===== config.mk =====
export PLATFORM = ihp-sg13g2
export DESIGN_NAME = issue_scoreboard_flat
export DESIGN_NICKNAME = d
export VERILOG_FILES = /design/src/rtl/issue_scoreboard_if.sv /design/src/rtl/issue_scoreboard.sv /design/src/flat_wrapper.sv
export SDC_FILE = /design/constraint.sdc
export NUM_CORES = 1
export LEC_CHECK = 0
export ABC_CLOCK_PERIOD_IN_PS = 10500
export BUFFER_PORTS_ARGS = -buffer_cell sg13g2_buf_2
export CORE_ASPECT_RATIO = 1.2
export CORE_MARGIN = 25
export CORE_UTILIZATION = 50
export DETAILED_ROUTE_END_ITERATION = 12
export GPL_TIMING_DRIVEN = 0
export PLACE_DENSITY = 0.77
export SLEW_MARGIN = 25
export SYNTH_ARGS = -nofsm -noshare
export SYNTH_HDL_FRONTEND = slang
export SYNTH_SLANG_ARGS = --single-unit
export TNS_END_PERCENT = 10

===== constraint.sdc =====
create_clock -name clk -period 10.5 [get_ports clk]
set_input_delay 1.575 -clock clk [delete_from_list [all_inputs] [get_ports clk]]
set_output_delay 1.575 -clock clk [all_outputs]
set_load 0.005 [all_outputs]

===== src/rtl/issue_scoreboard_if.sv =====
// Decode-to-issue and issue-to-execute handshake bundle for the issue scoreboard.
//
// Handshake: a transfer happens on a rising clock edge where valid and ready
// are both 1. The producer drives valid and payload; ready may depend on valid
// combinationally. The scoreboard never withdraws out_valid on its own while
// out_ready=0 except on flush or a new hazard-free decision (flush drops it).
// Payload is stable while valid=1 and ready=0.
interface issue_scoreboard_if;
   logic        in_valid;
   logic        in_ready;
   logic [31:0] in_instr;
   logic [63:0] in_pc;
   logic [4:0]  in_rs1;
   logic [4:0]  in_rs2;
   logic [4:0]  in_rd;
   logic        in_use_rs1;
   logic        in_use_rs2;
   logic        in_reg_write;

   logic        out_valid;
   logic        out_ready;
   logic [31:0] out_instr;
   logic [63:0] out_pc;
   logic [4:0]  out_rd;
   logic        out_reg_write;

   // Environment side: decode producer and execute consumer.
   modport master (
      output in_valid, in_instr, in_pc, in_rs1, in_rs2, in_rd,
             in_use_rs1, in_use_rs2, in_reg_write, out_ready,
      input  in_ready, out_valid, out_instr, out_pc, out_rd, out_reg_write
   );

   // Scoreboard side.
   modport slave (
      input  in_valid, in_instr, in_pc, in_rs1, in_rs2, in_rd,
             in_use_rs1, in_use_rs2, in_reg_write, out_ready,
      output in_ready, out_valid, out_instr, out_pc, out_rd, out_reg_write
   );
endinterface


===== src/rtl/issue_scoreboard.sv =====
// Single-entry issue stage with a per-register busy scoreboard.
// Holds one decoded instruction and releases it to execute once none of its
// sources or its destination has an outstanding write. Writebacks clear busy
// bits in the same cycle they are checked, so a dependent instruction issues
// in the writeback cycle itself.
module issue_scoreboard #(
   parameter int NREG  = 32,
   parameter int CNT_W = 32
) (
   input  logic                 clk,
   input  logic                 reset,
   issue_scoreboard_if.slave    pipe,
   input  logic                 wb_valid,
   input  logic [4:0]           wb_rd,
   input  logic                 flush,
   output logic [NREG-1:0]      busy_vec,
   output logic [5:0]           outstanding,
   output logic [CNT_W-1:0]     stall_cycles
);

   localparam logic [NREG-1:0] ONE = NREG'(1);

   // Hold register
   logic        hold_valid;
   logic [31:0] hold_instr;
   logic [63:0] hold_pc;
   logic [4:0]  hold_rs1;
   logic [4:0]  hold_rs2;
   logic [4:0]  hold_rd;
   logic        hold_use_rs1;
   logic        hold_use_rs2;
   logic        hold_reg_write;

   logic [NREG-1:0] busy;
   logic [NREG-1:0] clr_mask;
   logic [NREG-1:0] set_mask;
   logic [NREG-1:0] busy_eff;
   logic [NREG-1:0] busy_next;
   logic [5:0]      busy_cnt_next;
   logic            hazard;
   logic            fire_in;
   logic            fire_out;
   logic            stall_inc;

   // Hazard detection against the busy bits after this cycle's writeback.
   always_comb begin
      clr_mask = '0;
      if (wb_valid && (wb_rd != 5'd0))
         clr_mask = ONE << wb_rd;
      busy_eff = busy & ~clr_mask;

      hazard = 1'b0;
      if (hold_valid) begin
         if (hold_use_rs1 && (hold_rs1 != 5'd0) && |(busy_eff & (ONE << hold_rs1)))
            hazard = 1'b1;
         if (hold_use_rs2 && (hold_rs2 != 5'd0) && |(busy_eff & (ONE << hold_rs2)))
            hazard = 1'b1;
         if (hold_reg_write && (hold_rd != 5'd0) && |(busy_eff & (ONE << hold_rd)))
            hazard = 1'b1;
      end

      pipe.out_valid = hold_valid & ~hazard & ~flush;
      fire_out       = pipe.out_valid & pipe.out_ready;
      pipe.in_ready  = ~flush & (~hold_valid | fire_out);
      fire_in        = pipe.in_valid & pipe.in_ready;
      stall_inc      = hazard & ~flush;
   end

   // Next busy vector: an issue marking rd wins over a same-cycle writeback.
   always_comb begin
      set_mask = '0;
      if (fire_out && hold_reg_write && (hold_rd != 5'd0))
         set_mask = ONE << hold_rd;
      busy_next = (busy_eff | set_mask) & ~ONE;

      busy_cnt_next = 6'd0;
      for (int i = 0; i < NREG; i++)
         busy_cnt_next = busy_cnt_next + {5'd0, busy_next[i]};
   end

   // Hold register: load on accept, empty on issue or flush.
   always_ff @(posedge clk or negedge reset) begin
      if (!reset) begin
         hold_valid     <= 1'b0;
         hold_instr     <= '0;
         hold_pc        <= '0;
         hold_rs1       <= '0;
         hold_rs2       <= '0;
         hold_rd        <= '0;
         hold_use_rs1   <= 1'b0;
         hold_use_rs2   <= 1'b0;
         hold_reg_write <= 1'b0;
      end else if (fire_in) begin
         hold_valid     <= 1'b1;
         hold_instr     <= pipe.in_instr;
         hold_pc        <= pipe.in_pc;
         hold_rs1       <= pipe.in_rs1;
         hold_rs2       <= pipe.in_rs2;
         hold_rd        <= pipe.in_rd;
         hold_use_rs1   <= pipe.in_use_rs1;
         hold_use_rs2   <= pipe.in_use_rs2;
         hold_reg_write <= pipe.in_reg_write;
      end else if (fire_out || flush) begin
         hold_valid     <= 1'b0;
      end
   end

   // Busy bits and their popcount move together.
   always_ff @(posedge clk or negedge reset) begin
      if (!reset) begin
         busy        <= '0;
         outstanding <= 6'd0;
      end else begin
         busy        <= busy_next;
         outstanding <= busy_cnt_next;
      end
   end

   // Saturating count of cycles lost to data hazards.
   always_ff @(posedge clk or negedge reset) begin
      if (!reset)
         stall_cycles <= '0;
      else if (stall_inc && (stall_cycles != '1))
         stall_cycles <= stall_cycles + CNT_W'(1);
   end

   assign pipe.out_instr     = hold_instr;
   assign pipe.out_pc        = hold_pc;
   assign pipe.out_rd        = hold_rd;
   assign pipe.out_reg_write = hold_reg_write;
   assign busy_vec           = busy;

endmodule


===== src/flat_wrapper.sv =====
// flat-port wrapper written by rule: the top's interface ports become plain ports
module issue_scoreboard_flat 
#(
   parameter int NREG  = 32,
   parameter int CNT_W = 32
)
  (clk, reset, wb_valid, wb_rd, flush, busy_vec, outstanding, stall_cycles, pipe_in_valid, pipe_in_instr, pipe_in_pc, pipe_in_rs1, pipe_in_rs2, pipe_in_rd, pipe_in_use_rs1, pipe_in_use_rs2, pipe_in_reg_write, pipe_out_ready, pipe_in_ready, pipe_out_valid, pipe_out_instr, pipe_out_pc, pipe_out_rd, pipe_out_reg_write);
  issue_scoreboard_if pipe_i ();
  input  logic clk;
  input  logic reset;
  input  logic wb_valid;
  input  logic [4:0] wb_rd;
  input  logic flush;
  output logic [NREG-1:0] busy_vec;
  output logic [5:0] outstanding;
  output logic [CNT_W-1:0] stall_cycles;
  input wire logic [$bits(pipe_i.in_valid)-1:0] pipe_in_valid;
  input wire logic [$bits(pipe_i.in_instr)-1:0] pipe_in_instr;
  input wire logic [$bits(pipe_i.in_pc)-1:0] pipe_in_pc;
  input wire logic [$bits(pipe_i.in_rs1)-1:0] pipe_in_rs1;
  input wire logic [$bits(pipe_i.in_rs2)-1:0] pipe_in_rs2;
  input wire logic [$bits(pipe_i.in_rd)-1:0] pipe_in_rd;
  input wire logic [$bits(pipe_i.in_use_rs1)-1:0] pipe_in_use_rs1;
  input wire logic [$bits(pipe_i.in_use_rs2)-1:0] pipe_in_use_rs2;
  input wire logic [$bits(pipe_i.in_reg_write)-1:0] pipe_in_reg_write;
  input wire logic [$bits(pipe_i.out_ready)-1:0] pipe_out_ready;
  output wire logic [$bits(pipe_i.in_ready)-1:0] pipe_in_ready;
  output wire logic [$bits(pipe_i.out_valid)-1:0] pipe_out_valid;
  output wire logic [$bits(pipe_i.out_instr)-1:0] pipe_out_instr;
  output wire logic [$bits(pipe_i.out_pc)-1:0] pipe_out_pc;
  output wire logic [$bits(pipe_i.out_rd)-1:0] pipe_out_rd;
  output wire logic [$bits(pipe_i.out_reg_write)-1:0] pipe_out_reg_write;
  assign pipe_i.in_valid = pipe_in_valid;
  assign pipe_i.in_instr = pipe_in_instr;
  assign pipe_i.in_pc = pipe_in_pc;
  assign pipe_i.in_rs1 = pipe_in_rs1;
  assign pipe_i.in_rs2 = pipe_in_rs2;
  assign pipe_i.in_rd = pipe_in_rd;
  assign pipe_i.in_use_rs1 = pipe_in_use_rs1;
  assign pipe_i.in_use_rs2 = pipe_in_use_rs2;
  assign pipe_i.in_reg_write = pipe_in_reg_write;
  assign pipe_i.out_ready = pipe_out_ready;
  assign pipe_in_ready = pipe_i.in_ready;
  assign pipe_out_valid = pipe_i.out_valid;
  assign pipe_out_instr = pipe_i.out_instr;
  assign pipe_out_pc = pipe_i.out_pc;
  assign pipe_out_rd = pipe_i.out_rd;
  assign pipe_out_reg_write = pipe_i.out_reg_write;
  issue_scoreboard #(.NREG(NREG), .CNT_W(CNT_W)) u_core (.clk(clk), .reset(reset), .pipe(pipe_i), .wb_valid(wb_valid), .wb_rd(wb_rd), .flush(flush), .busy_vec(busy_vec), .outstanding(outstanding), .stall_cycles(stall_cycles));
endmodule

# After elaboration in Yosys (flattened, before gate mapping)
# Cells that the tools add are included.
[totals] input_bits=125 ff_bits=184
[classes] n_addsub=31 reduce_logical=19 n_bitwise=16 eq_ne=1 n_mux=8 shift=4
[op_table] operator="$add 6x1->6" count=29
[op_table] operator="$and 32x32->32" count=4
[op_table] operator="$shl 1x5->32 const A" count=4
[op_table] operator="$reduce_or 32->1" count=3
[op_table] operator="$mux 32" count=2
[op_table] operator="$add 32x1->32 const B" count=1
[op_table] operator="$ne 32x32->1 const B" count=1
[op_table] operator="$not 32->32" count=1
[op_table] operator="$or 32x32->32" count=1
[op_table] operator="$reduce_bool 5->1" count=4
[op_table] operator="$logic_and 1x1->1" count=10
[op_table] operator="$and 1x1->1" count=6
[op_table] operator="$mux 1" count=6
[op_table] operator="$not 1->1" count=3
[op_table] operator="$add 1x1->2" count=1
[op_table] operator="$reduce_bool 2->1" count=1
[op_table] operator="$logic_or 1x1->1" count=1
[op_table] operator="$or 1x1->1" count=1

# Logic depth before layout (Yosys ltp)
# Gate-level depths: netlist of the first run.
[depth] depth_word=50 mapped_depth=29 depth_no_buf=21

# Worst setup path after synthesis of the first run
# OpenSTA, ideal clock, no wires.
[synth_path] path_type="input to register" startpoint="input wb_rd[0]" endpoint="register u_core.outstanding[4]" path_stages=28 arrival_ns=4.991 setup_slack_ns=5.393 setup_time_ns=0.116 n_path_buf=8 path_cell_list="buf_8 > nor2b_2 > buf_8 > nand3_1 > and2_1 > buf_4 > a221oi_1 > nand4_1 > a22oi_1 > buf_8 > and2_1 > buf_4 > a22oi_1 > buf_2 > or3_1 > buf_4 > a21o_2 > buf_8 > and3_2 > o21ai_1 > a21o_1 > mux2_1 > nor4_2 > nor3_1 > nor4_2 > nand4_1 > a221oi_1 > or3_1"
[synth_via] elab_chain_len=50 elab_cells_between_ends=57 cone_classes="add/sub (30); shift (1); mux (6); bitwise (10); reduce/logical (10)"
[synth_lines] element="from (decl)" line_no="flat_wrapper.sv:12" source="input logic [4:0] wb_rd;"
[synth_lines] element="$reduce_bool 5->1" line_no="issue_scoreboard.sv:48" source="if (wb_valid && (wb_rd != 5'd0))"
[synth_lines] element="$logic_and 1x1->1" line_no="issue_scoreboard.sv:48"
[synth_lines] element="$mux 32 *" line_no="issue_scoreboard.sv:48"
[synth_lines] element="$not 32->32 *" line_no="issue_scoreboard.sv:50" source="busy_eff = busy & ~clr_mask;"
[synth_lines] element="$and 32x32->32 *" line_no="issue_scoreboard.sv:50"
[synth_lines] element="$and 32x32->32" line_no="issue_scoreboard.sv:54" source="if (hold_use_rs1 && (hold_rs1 != 5'd0) && |(busy_eff & (ONE << hold_rs1)))"
[synth_lines] element="$reduce_or 32->1" line_no="issue_scoreboard.sv:54"
[synth_lines] element="$logic_and 1x1->1" line_no="issue_scoreboard.sv:54"
[synth_lines] element="[7 not listed]"
[synth_lines] element="$and 1x1->1" line_no="issue_scoreboard.sv:63" source="fire_out = pipe.out_valid & pipe.out_ready;"
[synth_lines] element="$logic_and 1x1->1 (2 in a row)" line_no="issue_scoreboard.sv:72" source="if (fire_out && hold_reg_write && (hold_rd != 5'd0))"
[synth_lines] element="$mux 32" line_no="issue_scoreboard.sv:72"
[synth_lines] element="$or 32x32->32 *" line_no="issue_scoreboard.sv:74" source="busy_next = (busy_eff | set_mask) & ~ONE;"
[synth_lines] element="$add 1x1->2" line_no="issue_scoreboard.sv:78" source="busy_cnt_next = busy_cnt_next + {5'd0, busy_next[i]};"
[synth_lines] element="$add 6x1->6 (28 in a row)" line_no="issue_scoreboard.sv:78"
[synth_lines] element="$add 6x1->6 *" line_no="issue_scoreboard.sv:78"
[synth_lines] element="via u_core.busy_cnt_next[4]" line_no="issue_scoreboard.sv:39" source="logic [5:0] busy_cnt_next;"
[synth_lines] element="to (signal assigned)" line_no="issue_scoreboard.sv:115" source="outstanding <= busy_cnt_next;"
[synth_lines] element="to (decl)" line_no="issue_scoreboard.sv:17" source="output logic [5:0] outstanding,"
# Mark *: on every way through the listed nets, which the timed path passes. The rest lies on a longest branch.
# A chain may end at the register's enable or synchronous reset.

# Worst setup path after layout of the first run
[layout_path] startpoint="input wb_valid" endpoint="register u_core.outstanding[4]"
[layout_via] elab_chain_len=49 elab_cells_between_ends=55 cone_classes="add/sub (30); mux (6); bitwise (10); reduce/logical (9)"
[layout_lines] element="from (decl)" line_no="flat_wrapper.sv:11" source="input logic wb_valid;"
[layout_lines] element="$logic_and 1x1->1 *" line_no="issue_scoreboard.sv:48"
[layout_lines] element="$mux 32 *" line_no="issue_scoreboard.sv:48"
[layout_lines] element="$not 32->32 *" line_no="issue_scoreboard.sv:50"
[layout_lines] element="$and 32x32->32 *" line_no="issue_scoreboard.sv:50"
[layout_lines] element="$and 32x32->32" line_no="issue_scoreboard.sv:54"
[layout_lines] element="$reduce_or 32->1" line_no="issue_scoreboard.sv:54"
[layout_lines] element="$logic_and 1x1->1" line_no="issue_scoreboard.sv:54"
[layout_lines] element="$mux 1" line_no="issue_scoreboard.sv:54"
[layout_lines] element="[6 not listed]"
[layout_lines] element="$and 1x1->1" line_no="issue_scoreboard.sv:63"
[layout_lines] element="$logic_and 1x1->1 (2 in a row)" line_no="issue_scoreboard.sv:72"
[layout_lines] element="$mux 32" line_no="issue_scoreboard.sv:72"
[layout_lines] element="$or 32x32->32 *" line_no="issue_scoreboard.sv:74"
[layout_lines] element="$add 1x1->2" line_no="issue_scoreboard.sv:78"
[layout_lines] element="$add 6x1->6 (28 in a row)" line_no="issue_scoreboard.sv:78"
[layout_lines] element="$add 6x1->6 *" line_no="issue_scoreboard.sv:78"
[layout_lines] element="via u_core.busy_cnt_next[4]" line_no="issue_scoreboard.sv:39"
# Marks and branches as above.

==> results of run 1 <==
-- stage by stage --
stage               hold slack (ns)  total power [W]  cell area [um^2]
finish                        0.290          0.00247             24000
global route                  0.304          0.00256             24000
CTS                           0.293          0.00247             24000
detailed placement            0.285          0.00177             22400
global placement              0.281          0.00174             21900
floorplan                     0.276          0.00152             19200
-- synth_stat cells, types with 38 or more instances --
cell type  instances  share of area [%]
dfrbpq_1         183                 47
mux2_1           121                 11
nand2_1           74                2.8
nand3_1           70                3.3
nor2_1            64                2.4
xnor2_1           56                4.2
buf_1             51                1.9
nor3_1            51                2.4
inv_1             49                1.4
a21oi_1           48                2.3
a22oi_1           44                2.5
o21ai_1           41                1.9
nand4_1           38                2.2
-- power breakdown --
part | switching (W) | internal, W
clock | 0.000232 | 0.000455
sequential | 0.0000503 | 0.00109
combinational | 0.000352 | 0.000287
total | 0.000634 | 0.00183
-- worst register-to-register path, delay by kind of cell (launching register included) --
family / cells / stage delay (ns)
XOR/XNOR: 5 / 0.91
buffers and inverters: 9 / 1.39
AO/OA/AOI/OAI: 5 / 0.91
flip-flops: 1 / 0.17
AND/OR/NAND/NOR: 10 / 1.67
-- per-layer routing --
metal   up-vias  wire length (um)  track usage, %
Metal5        -               175               0
Metal1     4963                 -               -
Metal2     4804             25700            28.9
Metal4       23              4920            1.29
Metal3      621             25100            19.3
-- sequential cells by signal, indices dropped and copies added (netlist names) --
register,count
u_core.hold_use_rs1,1
u_core.pipe.out_instr,32
u_core.pipe.out_reg_write,1
u_core.busy_vec,31
u_core.outstanding,5
u_core.stall_cycles,32
u_core.hold_use_rs2,1
u_core.pipe.out_pc,64
u_core.hold_valid,1
u_core.hold_rs2,5
u_core.hold_rs1,5
u_core.pipe.out_rd,5
-- area by class of cell --
class                           instances  area [um^2]
Buffer                                 91          934
Clock buffer                           49         1500
Clock inverter                          9         49.0
Fill cell                            1872        13700
Inverter                               49          267
Multi-Input combinational cell        802         9050
Sequential cell                       183         8960
Tie cell                                2         14.5
Timing Repair Buffer                  366         3190
-- cells by family (layout without fill, tap and decap cells) --
| family | count (synthesis) | in the layout | synth area share, % |
|---|---|---|---|
| muxes | 121 | 121 | 11.4 |
| and+or+nand+nor | 450 | 450 | 21.7 |
| other | 1 | 2 | 0.0378 |
| AOI/OAI and AO/OA | 164 | 164 | 8.85 |
| DFF | 183 | 183 | 46.6 |
| xor gates and xnor gates | 67 | 67 | 5.06 |
| buffers and inverters | 140 | 564 | 6.25 |
-- worst min-delay path by stage --
stage | cells past startpoint | slack [ns] | endpoint
finish | 1 | 0.29 | u_core.stall_cycles[24]
global route | 1 | 0.30 | u_core.stall_cycles[24]
CTS | 1 | 0.29 | u_core.stall_cycles[24]
detailed placement | 1 | 0.28 | u_core.stall_cycles[19]
global placement | 1 | 0.28 | u_core.stall_cycles[3]
floorplan | 1 | 0.28 | u_core.stall_cycles[3]
==> metrics.txt, run 1 <==
outcome=finished with violations; failing checks=fanout limit; cell count along the critical path=30; peak per-stage delay on the critical path=0.36 ns; Post-Route WL=55900 um; post-CTS setup buffers=0; antenna cells=0; core area=37700 um^2; share of layout cells above drive strength 1=25.5%; commonest non-fill, non-tap cell in the layout=buf_2; Initial Util=51.0%; vias per inst=6.71; clock buffer depth=3; DP Worst Slack=3.72 ns; Placement Rows=56; max frequency=154 MHz; RSZ-0062 raised after global routing=false; First DRT Iteration DRCs=980; NumNets Final=1669; synthesized area=19200 um^2; gr usage total=12.1%; Cells after Synth=1126; most frequent cells in the layout=buf_2, dfrbpq_1, buf_1; Rel. slew slack=83.7%; critical path arrival=6.75 ns; Tap Count=0; Yosys reg bits=183; CTS root buffer=buf_8; first-pass GRT wire length=81100 um; CP Launch Point=wb_valid; total CTS buffers=49; post-layout min period=6.50 ns; vias in the first global route=10.4k; PwrDens=103 nW/um^2; slowest stage cell, crit path=nor3_1; post-layout util=63.6%; HP Start=u_core.stall_cycles[24]; Peak VDD IR=2420 uV; Hold Path Class=reg2reg; Syn. warnings=1; CTS tree=done; r2r worst-path depth=29; crit share post-route=61.9%; largest net degree at the start of global routing=17; initial antenna violation count=0; worst skew pair latency=0.38 ns; Worst R2R Start=u_core.hold_rs1[2]; r2r endpoint=u_core.outstanding[4]; Least-Margin Pin Slew=0.408 ns; CTS Hold Bufs=0; H-tree depth=5; via count=10.4k; Synth Area per Inst=17.1 um^2; Die ar.=60600 um^2; # setup viols final=0; Max Slew Vio Count=0; sequential fraction of the synthesis area=46.6%; clock skew=0.0171 ns; WP buf/inv=10; Most used DFF post-synth=dfrbpq_1; HPWL after DPL=45600 um; number of routed nets with antenna violations=0; CP top delay family=simple AND/OR/NAND/NOR gates; Hold Vio Cnt, Final=0; max-fanout violation count=1; Wirelength per Cell=36.0 um; Cell variety after synth=37; r2r setup slk=5.32 ns; synthesis-to-finish area growth=24.7%; Placed Cells=1493; grt ovf=0; port buffer count=294; # Max-Cap Violations=0; Die Ht=265 um; Final Wtd Congestion=0.628; worst-path fanout max=8; Crit. End Element=flip-flop; CTS-repair resized insts=0; CTS clock-pin slew for the worst setup and hold paths=0.04 ns; Startpoint Class=input port; Fin Setup TNS=0 ns; critical path class=in2reg; Pre-antenna DRT Iters=5; clock sinks=183; Worst EP required=10.76 ns; die width=229 um; Non-Filler Instances=1551; CP Capture Point=u_core.outstanding[4]; DRC viols=0; fin worst setup slack=4.00 ns; Pleak=1030 nW; I/O pins=299
No activity file was read; power rests on OpenSTA's default activity.
==> run 2, diff against run 1 <==
--- a/config.mk
+++ b/config.mk
@@ -5,14 +5,15 @@
 export SDC_FILE = /design/constraint.sdc
 export NUM_CORES = 1
 export LEC_CHECK = 0
-export ABC_CLOCK_PERIOD_IN_PS = 10500
+export ABC_AREA = 1
+export ABC_CLOCK_PERIOD_IN_PS = 5800
 export BUFFER_PORTS_ARGS = -buffer_cell sg13g2_buf_2
 export CORE_ASPECT_RATIO = 1.2
 export CORE_MARGIN = 25
-export CORE_UTILIZATION = 50
+export CORE_UTILIZATION = 49
 export DETAILED_ROUTE_END_ITERATION = 12
 export GPL_TIMING_DRIVEN = 0
-export PLACE_DENSITY = 0.77
+export PLACE_DENSITY = 0.8
 export SLEW_MARGIN = 25
 export SYNTH_ARGS = -nofsm -noshare
 export SYNTH_HDL_FRONTEND = slang
==> constraint.sdc (replaced) <==
create_clock -name clk -period 5.8 [get_ports clk]
set_input_delay 0.87 -clock clk [delete_from_list [all_inputs] [get_ports clk]]
set_output_delay 0.87 -clock clk [all_outputs]
set_load 0.005 [all_outputs]
==> run 2 against run 1 <==
Net effect: first-iteration DRC count fell by 26%; power is 79% higher; core utilization is 0.76 points lower; highest routed layer unchanged; count of clock-buffer cells in the layout unchanged; via count decreased by 7.9%; critical path type unchanged; the flow still finishes with violations (fanout limit); largest cell class is now sequential cells.
==> metrics.txt, run 2 <==
Cells after Synth=1163 (+3.3%); Rel. slew slack=86.3% (+2.6 points); core area=36600 um^2 (-2.8%); sw frac=25.6% (-0.099 points); most frequent cells in the layout=buf_2, dfrbpq_1, nand2_1; Placement Rows=55 (-1.8%); Worst R2R Start=u_core.pipe.out_rd[4]; peak per-stage delay on the critical path=0.28 ns (-0.08 ns); Non-Filler Instances=1578 (+1.7%); total CTS buffers=49 (unchanged); Net Switching=0.00113 W (+78%); worst hold stages=1 (unchanged); grt ovf=0 (unchanged); largest net degree at the start of global routing=17 (unchanged); Crit. End Element=flip-flop; Most used DFF post-synth=dfrbpq_1; Endpoint, Worst Hold=u_core.stall_cycles[14]; clock buffer depth=3 (unchanged); Worst EP required=6.05 ns (-4.71 ns); max-fanout violation count=1 (unchanged); DRC viols=0 (unchanged); first-pass GRT wire length=70000 um (-14%); clock sinks=183 (unchanged); share of layout cells above drive strength 1=25.1% (-0.37 points); synthesis-to-finish area growth=25.5%; Pwr Total=0.00442 W (+79%); Int Power=0.00329 W (+79%); Post-Route WL=48000 um (-14%); vias in the first global route=9434 (-9.0%); Fin Setup TNS=0 ns (unchanged); Area contributors post-synth=dfrbpq_1, mux2_1, nand2_1; Pre-antenna DRT Iters=4 (-1); PwrDens=192 nW/um^2 (+87%); CTS tree=done; RSZ-0062 raised after global routing=false; top-area cell type share of the netlist area=48.9% (+2.2 points); r2r worst-path depth=38 (+31%); critical path class=in2reg; crit share post-route=87.8%; I/O pins=299 (unchanged); commonest non-fill, non-tap cell in the layout=buf_2; Clock power frac=27.9% (about the same); post-layout min period=5.09 ns; Hold Vio Cnt, Final=0 (unchanged); register share of total power=46.7% (+0.5 points); r2r setup slk=1.07 ns (-4.25 ns); Startpoint Class=input port; Cell variety after synth=31 (-16%); Comb pwr share=25.4% (-0.5 points); Yosys reg bits=183 (unchanged); failing checks=fanout limit; r2r endpoint=u_core.outstanding[4]; max frequency=196 MHz; gr usage total=10.5% (-1.6 points); post-CTS setup buffers=0 (unchanged); Initial Util=50.1% (-0.91 points); Synth top cells by count=dfrbpq_1, nand2_1, nor2_1, nand3_1, inv_1; Final Wtd Congestion=0.584 (-7.0%); synthesized area=18300 um^2 (-4.6%); H-tree depth=5 (unchanged); slowest stage cell, crit path=nand3_1; Wirelength per Cell=30.4 um (-16%); Synth Area per Inst=15.8 um^2 (-7.6%); HP Start=u_core.stall_cycles[14]; Hold Path Class=reg2reg; leading area contributor after synthesis=dfrbpq_1; Peak VDD IR=6800 uV (+180%); HPWL after DPL=39800 um (-13%); antenna cells=0 (unchanged); sequential fraction of the synthesis area=48.9% (+2.2 points); critical path's most frequent cell=nand3_1; Largest register FFs=64 (unchanged); CP Launch Point=wb_rd[2]; NumNets Final=1696 (+1.6%); CTS clock-pin slew for the worst setup and hold paths=0.03 ns (about the same); Placed Cells=1520 (+1.8%); most frequent cell after synthesis=dfrbpq_1; outcome=finished with violations; First DRT Iteration DRCs=729 (-26%); number of routed nets with antenna violations=0 (unchanged); critical path arrival=5.34 ns (-1.41 ns); initial antenna violation count=0 (unchanged); CTS Hold Bufs=0 (unchanged); Tap Count=0 (unchanged); Syn. warnings=1 (unchanged); Die Ht=262 um (-1.1%); Die ar.=59400 um^2 (-2.1%); die width=227 um (-1.0%); worst skew pair latency=0.37 ns (about the same); CTS-repair resized insts=0 (unchanged); # setup viols final=0 (unchanged); # Max-Cap Violations=0 (unchanged); worst-path fanout max=8 (unchanged); clock skew=0.00747 ns (-0.00967 ns); via count=9591 (-7.9%); Least-Margin Pin Slew=0.344 ns (-0.0643 ns); Max Slew Vio Count=0 (unchanged); CTS root buffer=buf_8; port buffer count=291 (-1.0%); vias per inst=6.08 (-9.5%); Pleak=1010 nW (-2.3%)
[run 2: cell types whose count changed in the layout (fill, tap and decap cells not counted), moves of 21 or more]
cell / change
inv_1: +62
o21ai_1: -27
a22oi_1: -43
nor2_1: +72
nand4_1: -25
mux2_1: -22
nand2_1: +98
and4_1: -21
buf_1: -24
nand3_1: +50
[run 2: power by group through the flow]
stage | Combinational (W) | Sequential [W] | Clock, W
6_report | 0.00112 | 0.00206 | 0.00123
5_1_grt | 0.00125 | 0.00208 | 0.00130
4_1_cts | 0.00113 | 0.00206 | 0.00124
3_5_place_dp | 0.00112 | 0.00207 | 0
3_3_place_gp | 0.00107 | 0.00208 | 0
2_1_floorplan | 0.000716 | 0.00206 | 0
[run 2: kinds of logic (layout without fill, tap and decap cells)]
| group | after synthesis | after routing | share of synthesized area [%] |
|---|---|---|---|
| DFF | 183 | 183 | 48.9 |
| buffers and inverters | 165 | 579 | 6.14 |
| AOI/OAI and AO/OA | 79 | 79 | 4.20 |
| xor gates and xnor gates | 59 | 59 | 4.67 |
| other | 1 | 2 | 0.0396 |
| muxes | 99 | 99 | 9.79 |
| and+or+nand+nor | 577 | 577 | 26.3 |
[run 2: worst max-delay path, delay by kind of cell]
kind	cells	cell delay, ns
buffers and inverters	6	0.62
AND/OR/NAND/NOR	23	2.46
AO/OA/AOI/OAI	2	0.45
XOR/XNOR	6	0.92
[run 2: how the worst max path moves through the flow]
stage	to	slack, ns	cells after the start
floorplan	u_core.outstanding[4]	1.65	38
global placement	u_core.outstanding[3]	0.95	36
detailed placement	u_core.outstanding[4]	0.40	37
global route	u_core.outstanding[4]	0.24	37
finish	u_core.outstanding[4]	0.71	37
CTS	u_core.outstanding[4]	0.77	37
[run 2: layer usage]
metal / GRT usage, % / vias to the layer above / wire [um]
Metal5: 0 / - / 141
Metal1: - / 4764 / -
Metal4: 0.477 / 22 / 2920
Metal2: 26.4 / 4371 / 24300
Metal3: 16.3 / 434 / 20700
[run 2: metrics by stage]
step	cell area [um^2]	hold WS [ns]	worst slack, ns	utilization, %
2_1_floorplan	18300	0.274	1.65	-
3_3_place_gp	21000	0.280	0.952	57.3
3_5_place_dp	21500	0.282	0.402	58.6
4_1_cts	23000	0.292	0.774	62.8
5_1_grt	23000	0.304	0.241	62.8
6_report	23000	0.287	0.709	62.8
[run 2: layout make-up]
cell class / count / area, um^2
Fill cell: 1858 / 13600
Sequential cell: 183 / 8960
Multi-Input combinational cell: 814 / 8240
Timing Repair Buffer: 356 / 3110
Clock buffer: 49 / 1500
Inverter: 118 / 655
Buffer: 47 / 472
Clock inverter: 9 / 49.0
Tie cell: 2 / 14.5
==> run 3, diff against run 2 <==
--- a/config.mk
+++ b/config.mk
@@ -6,7 +6,7 @@
 export NUM_CORES = 1
 export LEC_CHECK = 0
 export ABC_AREA = 1
-export ABC_CLOCK_PERIOD_IN_PS = 5800
+export ABC_CLOCK_PERIOD_IN_PS = 4600
 export BUFFER_PORTS_ARGS = -buffer_cell sg13g2_buf_2
 export CORE_ASPECT_RATIO = 1.2
 export CORE_MARGIN = 25
==> constraint.sdc (replaced) <==
create_clock -name clk -period 4.6 [get_ports clk]
set_input_delay 0.69 -clock clk [delete_from_list [all_inputs] [get_ports clk]]
set_output_delay 0.69 -clock clk [all_outputs]
set_load 0.005 [all_outputs]
==> run 3 against run 2 <==
Net effect: the flow still finishes with violations (fanout limit); non-clock buffer count is 36 higher; combinational power grew 34%; first-iteration DRC count increased by 0.69%; cell area rose by 2.2%; die area unchanged; clock skew up 0.00088 ns; hold slack hardly changed; largest cell class unchanged.
==> metrics.txt, run 3 (synthesized netlist as in run 2, its figures left out) <==
Hold Path Class=reg2reg; NumNets Final=1732 (+2.1%); Post-Route WL=48700 um (+1.5%); H-tree depth=5 (unchanged); CTS clock-pin slew for the worst setup and hold paths=0.03 ns (about the same); Least-Margin Pin Slew=0.356 ns (+0.0117 ns); port buffer count=291 (unchanged); outcome=finished with violations; first-pass GRT wire length=70300 um (+0.51%); r2r setup slk=0.30 ns (-0.77 ns); largest net degree at the start of global routing=17 (unchanged); Rel. slew slack=85.8% (-0.47 points); Final Wtd Congestion=0.584 (unchanged); Crit. End Element=flip-flop; CTS tree=done; Endpoint, Worst Hold=u_core.stall_cycles[14]; total CTS buffers=49 (unchanged); grt ovf=0 (unchanged); clock skew=0.00835 ns (+0.000877 ns); r2r endpoint=u_core.outstanding[4]; initial antenna violation count=0 (unchanged); Pwr Total=0.00566 W (+28%); Wirelength per Cell=30.2 um (-0.73%); crit share post-route=95.6%; max frequency=227 MHz; Pre-antenna DRT Iters=4 (unchanged); Metal3 wire len=21000 um (+1.6%); clock sinks=183 (unchanged); core area=36600 um^2 (unchanged); worst skew pair latency=0.37 ns (about the same); # Max-Cap Violations=0 (unchanged); RSZ-0062 raised after global routing=true; Worst R2R Start=u_core.pipe.out_rd[4]; worst-path fanout max=8 (unchanged); critical path class=in2reg; critical path arrival=4.65 ns (-0.69 ns); Placed Cells=1520 (unchanged); slowest stage cell, crit path=nor2b_2; Die Ht=262 um (unchanged); Die ar.=59400 um^2 (unchanged); die width=227 um (unchanged); critical path's most frequent cell=nand3_1; CP top delay family=simple AND/OR/NAND/NOR gates; Placement Rows=55 (unchanged); DRC viols=0 (unchanged); number of routed nets with antenna violations=0 (unchanged); most frequent cells in the layout=buf_2, dfrbpq_1, nand2_1; WP buf/inv=6 (unchanged); Metal4 WL=3440 um (+18%); commonest non-fill, non-tap cell in the layout=buf_2; PwrDens=241 nW/um^2 (+25%); Largest register FFs=64 (unchanged); Hold Vio Cnt, Final=0 (unchanged); post-layout min period=4.40 ns; failing checks=fanout limit; Worst EP required=4.85 ns (-1.20 ns); peak per-stage delay on the critical path=0.22 ns (-0.06 ns); max-fanout violation count=1 (unchanged); HP Start=u_core.stall_cycles[14]; Max Slew Vio Count=0 (unchanged); Startpoint Class=input port; gr usage total=10.6% (+0.052 points); HPWL after DPL=39800 um (unchanged); vias per inst=6.04 (-0.57%); Pleak=988 nW (-2.1%); First DRT Iteration DRCs=734 (+0.69%); worst hold stages=1 (unchanged); clock buffer depth=3 (unchanged); antenna cells=0 (unchanged); wire length on Metal2=24200 um (-0.17%); I/O pins=299 (unchanged); CTS Hold Bufs=0 (unchanged); synthesis-to-finish area growth=28.2%; share of layout cells above drive strength 1=27.0% (+1.9 points); via count=9754 (+1.7%); Worst Hold Slack=0.288 ns (+0.000133 ns); CTS root buffer=buf_8; Non-Filler Instances=1614 (+2.3%); Tap Count=0 (unchanged); Peak VDD IR=8620 uV (+27%); # setup viols final=0 (unchanged); vias in the first global route=9506 (+0.76%); r2r worst-path depth=35 (-7.9%); Initial Util=50.1% (unchanged)
-- run 3: routing by layer --
metal	vias up	GRT usage, %	part of all wire (%)
Metal5	-	0	0.16
Metal4	10	0.558	7.1
Metal3	465	16.3	43
Metal2	4442	26.5	50
Metal1	4837	-	-
-- run 3: per-stage QoR --
step	TNS, ns	utilization, %	worst slack (ns)	instance area (um^2)
after floorplan	0	-	0.634	18300
final	0	64.2	0.201	23500
after CTS	0	63.1	0.0353	23100
after global placement	-0.160	57.3	-0.0684	21000
after global routing	-0.468	64.2	-0.155	23500
after detailed placement	-2.38	58.6	-0.618	21500
-- run 3: layout make-up --
type / instances / area, um^2
Fill cell: 1831 / 13100
Sequential cell: 183 / 8960
Multi-Input combinational cell: 814 / 8330
Timing Repair Buffer: 392 / 3530
Clock buffer: 49 / 1500
Inverter: 118 / 660
Buffer: 47 / 472
Clock inverter: 9 / 49.0
Tie cell: 2 / 14.5
-- run 3: worst max-delay path by stage --
stage / cells after the start / to / startpoint / slack [ns]
after floorplan: 38 / u_core.outstanding[4] / wb_rd[2] / 0.63
after global placement: 36 / u_core.outstanding[3] / wb_rd[4] / -0.07
after detailed placement: 37 / u_core.outstanding[4] / wb_rd[2] / -0.62
after CTS: 38 / u_core.outstanding[2] / wb_rd[2] / 0.04
after global routing: 40 / u_core.outstanding[4] / wb_rd[2] / -0.16
final: 36 / u_core.outstanding[4] / wb_rd[2] / 0.20
-- run 3: what timing repair did --
item,in CTS,in global routing
cloned,0,0
gates resized for setup,2,35
setup buffers,10,26
endpoints found under the setup margin,3,21
pin swaps,8,42
-- run 3: report_power, final --
group	internal, W	total (W)	switching (W)
clock network	0.00104	0.00156	0.000518
logic	0.000662	0.00150	0.000836
registers	0.00249	0.00260	0.000110
total	0.00419	0.00566	0.00147
